File: src/rtl/fifo_uart_tx_pkg.sv
// Shared types and constants for the FIFO-fed serial transmitter.
package fifo_uart_tx_pkg;

  typedef enum logic [2:0] {
    ST_IDLE  = 3'd0,
    ST_FETCH = 3'd1,
    ST_LOAD  = 3'd2,
    ST_START = 3'd3,
    ST_DATA  = 3'd4,
    ST_STOP  = 3'd5
  } state_e;

  localparam logic        LINE_IDLE   = 1'b1;
  localparam int unsigned FRAME_CNT_W = 16;

  // Counter width helper that never returns zero for tiny ranges.
  function automatic int unsigned clog2_min1(input int unsigned v);
    return (v <= 1) ? 1 : $clog2(v);
  endfunction

endpackage

File: src/rtl/fifo_uart_tx_baud_tick_gen.sv
// Bit-period timer: one-cycle tick on the last clk of every CLKS_PER_BIT period.
module fifo_uart_tx_baud_tick_gen
  import fifo_uart_tx_pkg::*;
#(
  parameter int unsigned CLKS_PER_BIT = 16
) (
  input  logic clk,
  input  logic rst,
  input  logic clr_i,
  output logic tick_o
);

  localparam int unsigned     CNT_W = clog2_min1(CLKS_PER_BIT);
  localparam logic [CNT_W-1:0] LAST  = CNT_W'(CLKS_PER_BIT - 1);

  logic [CNT_W-1:0] cnt_q, cnt_d;
  logic             tick_q, tick_d;

  // Tick is registered from the next count, so it lines up with cnt_q == LAST.
  always_comb begin
    cnt_d = cnt_q + CNT_W'(1);
    if (clr_i || (cnt_q == LAST)) begin
      cnt_d = '0;
    end
    tick_d = (cnt_d == LAST);
  end

  always_ff @(posedge clk or negedge rst) begin
    if (!rst) begin
      cnt_q  <= '0;
      tick_q <= 1'b0;
    end else begin
      cnt_q  <= cnt_d;
      tick_q <= tick_d;
    end
  end

  assign tick_o = tick_q;

endmodule

File: src/rtl/fifo_uart_tx.sv
// Drains the sync FIFO one byte at a time and sends each as a start/data/stop
// serial frame, LSB first, with a running count of completed frames.
module fifo_uart_tx
  import fifo_uart_tx_pkg::*;
#(
  parameter int unsigned WIDTH        = 8,
  parameter int unsigned CLKS_PER_BIT = 16
) (
  input  logic                   clk,
  input  logic                   rst,
  input  logic                   tx_en,
  input  logic                   fifo_empty,
  input  logic [WIDTH-1:0]       fifo_data,
  output logic                   fifo_rd_en,
  output logic                   tx,
  output logic                   busy,
  output logic [FRAME_CNT_W-1:0] frame_cnt
);

  localparam int unsigned      IDX_W    = clog2_min1(WIDTH);
  localparam logic [IDX_W-1:0] LAST_IDX = IDX_W'(WIDTH - 1);

  state_e                 state_q, state_d;
  logic [WIDTH-1:0]       shift_q, shift_d;
  logic [IDX_W-1:0]       idx_q, idx_d;
  logic                   tx_q, tx_d;
  logic                   rd_en_q, rd_en_d;
  logic                   busy_q, busy_d;
  logic [FRAME_CNT_W-1:0] frame_cnt_q, frame_cnt_d;
  logic                   baud_clr_c;
  logic                   tick;

  // Bit timing restarts in LOAD so the start bit gets a full period.
  assign baud_clr_c = (state_q == ST_LOAD);

  fifo_uart_tx_baud_tick_gen #(
    .CLKS_PER_BIT(CLKS_PER_BIT)
  ) u_baud (
    .clk   (clk),
    .rst   (rst),
    .clr_i (baud_clr_c),
    .tick_o(tick)
  );

  always_comb begin
    state_d     = state_q;
    shift_d     = shift_q;
    idx_d       = idx_q;
    tx_d        = tx_q;
    frame_cnt_d = frame_cnt_q;
    rd_en_d     = 1'b0;
    busy_d      = 1'b0;

    case (state_q)
      ST_IDLE: begin
        tx_d = LINE_IDLE;
        if (tx_en && !fifo_empty) begin
          state_d = ST_FETCH;
        end
      end
      ST_FETCH: begin
        state_d = ST_LOAD;
      end
      ST_LOAD: begin
        shift_d = fifo_data;
        tx_d    = ~LINE_IDLE;
        state_d = ST_START;
      end
      ST_START: begin
        if (tick) begin
          state_d = ST_DATA;
          idx_d   = '0;
          tx_d    = shift_q[0];
        end
      end
      ST_DATA: begin
        if (tick) begin
          if (idx_q == LAST_IDX) begin
            state_d = ST_STOP;
            tx_d    = LINE_IDLE;
          end else begin
            shift_d = shift_q >> 1;
            idx_d   = idx_q + IDX_W'(1);
            tx_d    = shift_d[0];
          end
        end
      end
      ST_STOP: begin
        tx_d = LINE_IDLE;
        if (tick) begin
          frame_cnt_d = frame_cnt_q + FRAME_CNT_W'(1);
          state_d     = (tx_en && !fifo_empty) ? ST_FETCH : ST_IDLE;
        end
      end
      default: begin
        state_d = ST_IDLE;
        tx_d    = LINE_IDLE;
      end
    endcase

    // Registered from the next state so the read strobe is exactly the FETCH cycle.
    rd_en_d = (state_d == ST_FETCH);
    busy_d  = (state_d != ST_IDLE);
  end

  always_ff @(posedge clk or negedge rst) begin
    if (!rst) begin
      state_q     <= ST_IDLE;
      shift_q     <= '0;
      idx_q       <= '0;
      tx_q        <= LINE_IDLE;
      rd_en_q     <= 1'b0;
      busy_q      <= 1'b0;
      frame_cnt_q <= '0;
    end else begin
      state_q     <= state_d;
      shift_q     <= shift_d;
      idx_q       <= idx_d;
      tx_q        <= tx_d;
      rd_en_q     <= rd_en_d;
      busy_q      <= busy_d;
      frame_cnt_q <= frame_cnt_d;
    end
  end

  assign fifo_rd_en = rd_en_q;
  assign tx         = tx_q;
  assign busy       = busy_q;
  assign frame_cnt  = frame_cnt_q;

endmodule

File: config.mk
export PLATFORM = ihp-sg13g2
export DESIGN_NAME = fifo_uart_tx
export DESIGN_NICKNAME = d
export VERILOG_FILES = /design/src/rtl/fifo_uart_tx_pkg.sv /design/src/rtl/fifo_uart_tx_baud_tick_gen.sv /design/src/rtl/fifo_uart_tx.sv
export SDC_FILE = /design/constraint.sdc
export NUM_CORES = 1
export LEC_CHECK = 0
export ABC_AREA = 1
export ABC_CLOCK_PERIOD_IN_PS = 1880
export BUFFER_PORTS_ARGS = -buffer_cell sg13g2_buf_1
export CORE_UTILIZATION = 45
export CTS_CLUSTER_SIZE = 7
export DETAILED_ROUTE_END_ITERATION = 10
export GPL_ROUTABILITY_DRIVEN = 1
export PLACE_DENSITY_LB_ADDON = 0.12
export SETUP_SLACK_MARGIN = 0.05
export SLEW_MARGIN = 15
export SYNTH_ARGS = -nofsm -noshare
export SYNTH_HDL_FRONTEND = slang
export SYNTH_SLANG_ARGS = --single-unit
export TNS_END_PERCENT = 10
File: constraint.sdc
create_clock -name clk -period 1.88 [get_ports clk]
set_input_delay 0.376 -clock clk [delete_from_list [all_inputs] [get_ports clk]]
set_output_delay 0.376 -clock clk [all_outputs]
set_load 0.01 [all_outputs]
### Word level (Yosys, flattened, before mapping)

Index checks and enable logic that the tools add are counted.
Widths: inputs -> output; s select.

| storage, ports and cells | value |
|---|---|
| output and inout port bits | 19 |
| word-level logic and storage cells | 55 |
| memories kept | 0 |
| bits in writable memories | 0 |
| register bits | 38 |
| memory bits (read-only) | 0 |
| input bits | 12 |
| bits in latches | 0 |

| cells by class | value |
|---|---|
| bitwise logic cells | 1 |
| order comparisons | 0 |
| add/subtract/negate cells | 3 |
| eq/ne operators | 12 |
| shifts and indexed selects | 0 |
| div/mod/pow operators | 0 |
| reduce and logical (&&, ||, !) cells | 11 |
| mux-type cells | 19 |
| $mul | 0 |

Operator list:

| cell | number |
|---|---|
| $mux 3 | 8 |
| $pmux 3 s6 | 1 |
| $add 16x1->16 const B | 1 |
| $mux 8 | 2 |
| $pmux 8 s2 | 1 |
| $eq 3x3->1 const B | 3 |
| $eq 4x4->1 const B | 2 |
| $eq 3x1->1 const B | 2 |
| $eq 3x2->1 const B | 2 |
| $pmux 3 s2 | 1 |
| $reduce_and 3->1 | 2 |
| $add 4x1->4 const B | 1 |
| $mux 1 | 4 |
| $mux 4 | 1 |
| $ne 2x1->1 const B | 2 |
| $pmux 1 s4 | 1 |
| $reduce_and 4->1 | 1 |
| $reduce_bool 2->1 | 2 |
| $add 3x1->3 const B | 1 |
| $logic_not 3->1 | 1 |
| $reduce_bool 3->1 | 1 |
| $ne 2x2->1 const B | 1 |
| $reduce_and 2->1 | 1 |
| $logic_and 1x1->1 | 1 |
| other kinds (3) | 3 |

### Longest topological paths before layout

| depth | value |
|---|---|
| depth after elaboration | 6 |
| gate-level depth with buffers | 13 |
| depth with buffers taken out | 13 |

### Cells and area by module

Synthesis repeated with hierarchy kept, for this count alone.

| second synthesis, totals | value |
|---|---|
| cells, all modules | 192 |
| area, all modules | 3,178.8 um2 |

Modules (own cells, without submodules):

| module | seq. area each (um2) | area an instance (um2) | cells an instance | instances |
|---|---|---|---|---|
| fifo_uart_tx | 1,616.6 | 2,801.4 | 171 | 1 |
| fifo_uart_tx_baud_tick_gen | 244.9 | 377.4 | 21 | 1 |

### Worst setup path after synthesis

No wires, ideal clock.

| timing path | value |
|---|---|
| path type | flip-flop to flip-flop |
| start point | reg frame_cnt_q[0] (netlist: frame_cnt[0]) |
| end point | reg frame_cnt_q[12] (netlist: frame_cnt[12]) |
| stages on the path, launching flop included | 13 |
| setup time | 0.124 ns |
| arrival | 1.170 ns |
| setup slack | 0.586 ns |
| period minus slack after synthesis | 1.294 ns |
| buffers on the path | 0 |
| required time | 1.756 ns |
| path through | dfrbpq_1 nand2_1 nor3_1 nor2b_2 nand2_2 nor2b_2 nand2_2 nor2_2 nand2_2 nor2b_2 nand2_2 nor2_2 xnor2_1 |

| between the ends | value |
|---|---|
| cells in the longest elaborated chain, start to end | 1 |

RTL lines:

| item | RTL line | source |
|---|---|---|
| start, declared | fifo_uart_tx.sv:29 | `logic [FRAME_CNT_W-1:0] frame_cnt_q, frame_cnt_d;` |
| start signal, assigned | fifo_uart_tx.sv:122 | `frame_cnt_q <= frame_cnt_d;` |
| $add 16x1->16 | fifo_uart_tx.sv:91 | `frame_cnt_d = frame_cnt_q + FRAME_CNT_W'(1);` |

Every way passes these cells.
A chain may end at the register's enable or synchronous reset.

### Worst setup path in the final report

| timing path | value |
|---|---|
| start point | reg state_q[0] |
| end point | reg shift_q[7] |

| between the ends | value |
|---|---|
| cells in the longest elaborated chain, start to end | 3 |
| elaborated cells on any way between the ends | 7 |
| those cells by class | eq/ne: 4; mux: 1; reduce/logical: 2 |

RTL lines:

| item | RTL line | source |
|---|---|---|
| start, declared | fifo_uart_tx.sv:23 | `state_e state_q, state_d;` |
| start signal, assigned | fifo_uart_tx.sv:116 | `state_q <= state_d;` |
| $eq 3x3->1 / $eq 3x2->1 (equally long branches) | fifo_uart_tx.sv:54 | `case (state_q)` |
| $ne 2x1->1 (no source line), or another cell as far along | -- |  |
| $reduce_and 3->1 (no source line) | -- |  |
| end signal, assigned | fifo_uart_tx.sv:117 | `shift_q <= shift_d;` |
| end, declared | fifo_uart_tx.sv:24 | `logic [WIDTH-1:0] shift_q, shift_d;` |

Several ways; a longest one is shown, not always the timed one.

==> out/results.ini <==
[routing]
detail_route.vias_per_cell=5.43
final_antenna_net_count=0
vias=1293
initialDrtViolationCount=81
totalWireLength_um=4820
wl_per_cell_um=20.3
drc=0
drt_first_pass_iters=4

[logic_synthesis]
synth-seq-area-share_pct=58.7
synth_fp_nets=202
post_synth_num_cell_types=22
synthCells=190
yosys.area.top_type_share_pct=58.7
synth-warning-count=1
yosysTopAreaCell=sg13g2_dfrbpq_1
netlist_area_pre_place_um2=3170
synth.ff_latch_count=38
synth.top_cells.by_area=sg13g2_dfrbpq_1 (59%), sg13g2_nand2_1 (7.1%), sg13g2_inv_1 (6.0%)
post_synth.cell_area_avg_um2=16.7

[critical_path]
worstReg2RegStart=state_q[0]
crit_path_max_fanout=8
timing.critical_path.to_type=flop
worstRegToRegCells=8
critical_path.endpoint=shift_q[7]
startpoint_type=flop
worst_ep_arrival_time_ns=1.51
regToRegSetupSlack_ns=0.46
timing.critical_path.from=state_q[0]
path_class=reg -> reg
critical_path_required_ns=1.97
worst_r2r_endpoint=shift_q[7]

[global_route]
grt_max_degree=9
grt-ovfl-total=0
antenna_found_initial=0
grt_first_pass_wirelength_um=8110
number_of_global_route_vias_before_repair=1355
grt_use_total_pct=5.31

[finish]
n_fill_cell=381
total_area_of_sequential_cells_um2=1860
insertedDiodeCount=0
layout.cell_area.non_filler_um2=3580
multiInputGateArea_um2=1090
layout.cells.most_common=sg13g2_buf_1
final_layout_size_suffix_gt1_share_pct=8.40
final_cell_mix=sg13g2_buf_1 (39), sg13g2_dfrbpq_1 (38), sg13g2_inv_1 (37)
finalNetCount=250
fin_cells=238
syn2layout_area_growth_pct=12.9

[sta]
setup-violations-final=0
rsz0062_at_grt=no
final_max_slew_viol_count=0
number_of_max_fanout_violations_in_the_final_report=0
finalHoldViolations=0
slew_headroom_pct=90.7
fin_crit_sh_pct=75.4
worst_slew_pin_slew_ns=0.232
tns_ns=0
period_minus_slack_ns=1.42
skew_final_ns=0.00310
fmax_ghz=0.706

[run_status]
status=completed

[floorplanning]
die_area_um2=14100
core_um2=6630
effective_utilization_at_floorplan_pct=47.8
io-pin-count=31
tap_cells=0
floorplan.rows=21
die_height_um=119
fp.dieW_um=119

[min_path]
hold_path.class=in -> reg

[power_and_ir_drop]
power.density_nw_per_um2=562
fin_total_pwr_uw=2010
leakagePower_uw=0.203
power.ir.vdd_worst_v=0.00307

[clocking]
cts_root_buf=sg13g2_buf_4
cts_buffers=9
cts_htree_levels=3
clock_latency_ns=0.22
postcts_resize_cnt=0
clock_tree.buffer_depth=2
post_cts_hold_buffer_count=0
post_cts.repair.setup_buffers=0
clkSinkCount=38
worst_setup_hold_path_clk_slew_ns=0.04
cts_tree=built

[placed_design]
place.gp.congestion=0.459
count_of_input_and_output_buffers=30
hpwl_um=3780
place_inst=227
postPlaceCellArea_um2=3440

[run]
maxCapViolations=0

state kept, by name, indices dropped and copies added (netlist names):
name,cells
idx_q,3
u_baud.cnt_q,4
fifo_rd_en,1
busy,1
tx,1
state_q,3
shift_q,8
frame_cnt,16
u_baud.tick_o,1
worst min path at each step:
| stage | startpoint | to | slack (ns) | cells past startpoint |
|---|---|---|---|---|
| floorplan | u_baud.cnt_q[0] | u_baud.cnt_q[0] | 0.25 | 1 |
| global placement | u_baud.cnt_q[0] | u_baud.cnt_q[0] | 0.27 | 1 |
| detailed placement | u_baud.cnt_q[0] | u_baud.cnt_q[0] | 0.28 | 1 |
| CTS | fifo_empty | fifo_rd_en | 0.28 | 2 |
| global route | fifo_empty | fifo_rd_en | 0.29 | 2 |
| finish | fifo_empty | fifo_rd_en | 0.29 | 2 |
synthesized netlist by cell type, drive strengths merged:
| library cell | count |
|---|---|
| buf | 2 |
| a21oi | 13 |
| dfrbpq | 38 |
| nor3 | 7 |
| mux2 | 2 |
| and4 | 1 |
| nor4 | 2 |
| nor2b | 4 |
| nand2 | 35 |
| nand3 | 8 |
| a21o | 1 |
| nor2 | 12 |
| nand4 | 1 |
| inv | 36 |
| xnor2 | 11 |
| o21ai | 14 |
| xor2 | 3 |
where the power goes:
| group | total [uW] | switching, uW | internal, uW |
|---|---|---|---|
| logic | 283 | 181 | 102 |
| clock network | 353 | 175 | 178 |
| registers | 1370 | 54.4 | 1320 |
per-layer routing:
metal   wire, um  vias to the layer above  share of wire, %  GRT usage, %
Metal5         0                        -                 0             0
Metal4        28                        0              0.58             0
Metal3      2100                       13                44          8.04
Metal2      2690                      558                56          13.9
Metal1         -                      722                 -             -
layout make-up:
class / instances / share of cell area, %
Sequential cell: 38 / 52.0
Timing Repair Buffer: 39 / 7.91
Clock buffer: 9 / 3.65
Clock inverter: 2 / 0.304
Inverter: 36 / 5.53
Multi-Input combinational cell: 114 / 30.6
logic make-up (layout without fill, tap and decap cells):
kind of cell	count (synthesis)	in the layout	share of synthesized area (%)
muxes	2	2	1.14
xor gates and xnor gates	14	14	6.41
AOI/OAI and AO/OA	28	28	8.13
DFF	38	38	58.7
and+or+nand+nor	70	70	18.8
buffers and inverters	38	86	6.75
stage by stage:
stage	utilization, %	worst slack [ns]	hold slack (ns)
floorplan	-	0.586	0.254
global placement	51.8	0.515	0.266
detailed placement	51.8	0.480	0.276
CTS	54.0	0.461	0.281
global route	54.0	0.248	0.286
finish	54.0	0.463	0.289
worst max-delay path, cell delays in order (launching register included):
cell and delay (ns):
sg13g2_dfrbpq_1 0.23, sg13g2_nor2_1 0.10, sg13g2_nand2_1 0.09, sg13g2_nor4_1 0.19, sg13g2_nor2_1 0.10, sg13g2_nand2_1 0.09
sg13g2_nand2_1 0.20, sg13g2_buf_1 0.18, sg13g2_o21ai_1 0.11
Power figures use the tool's default switching activity.
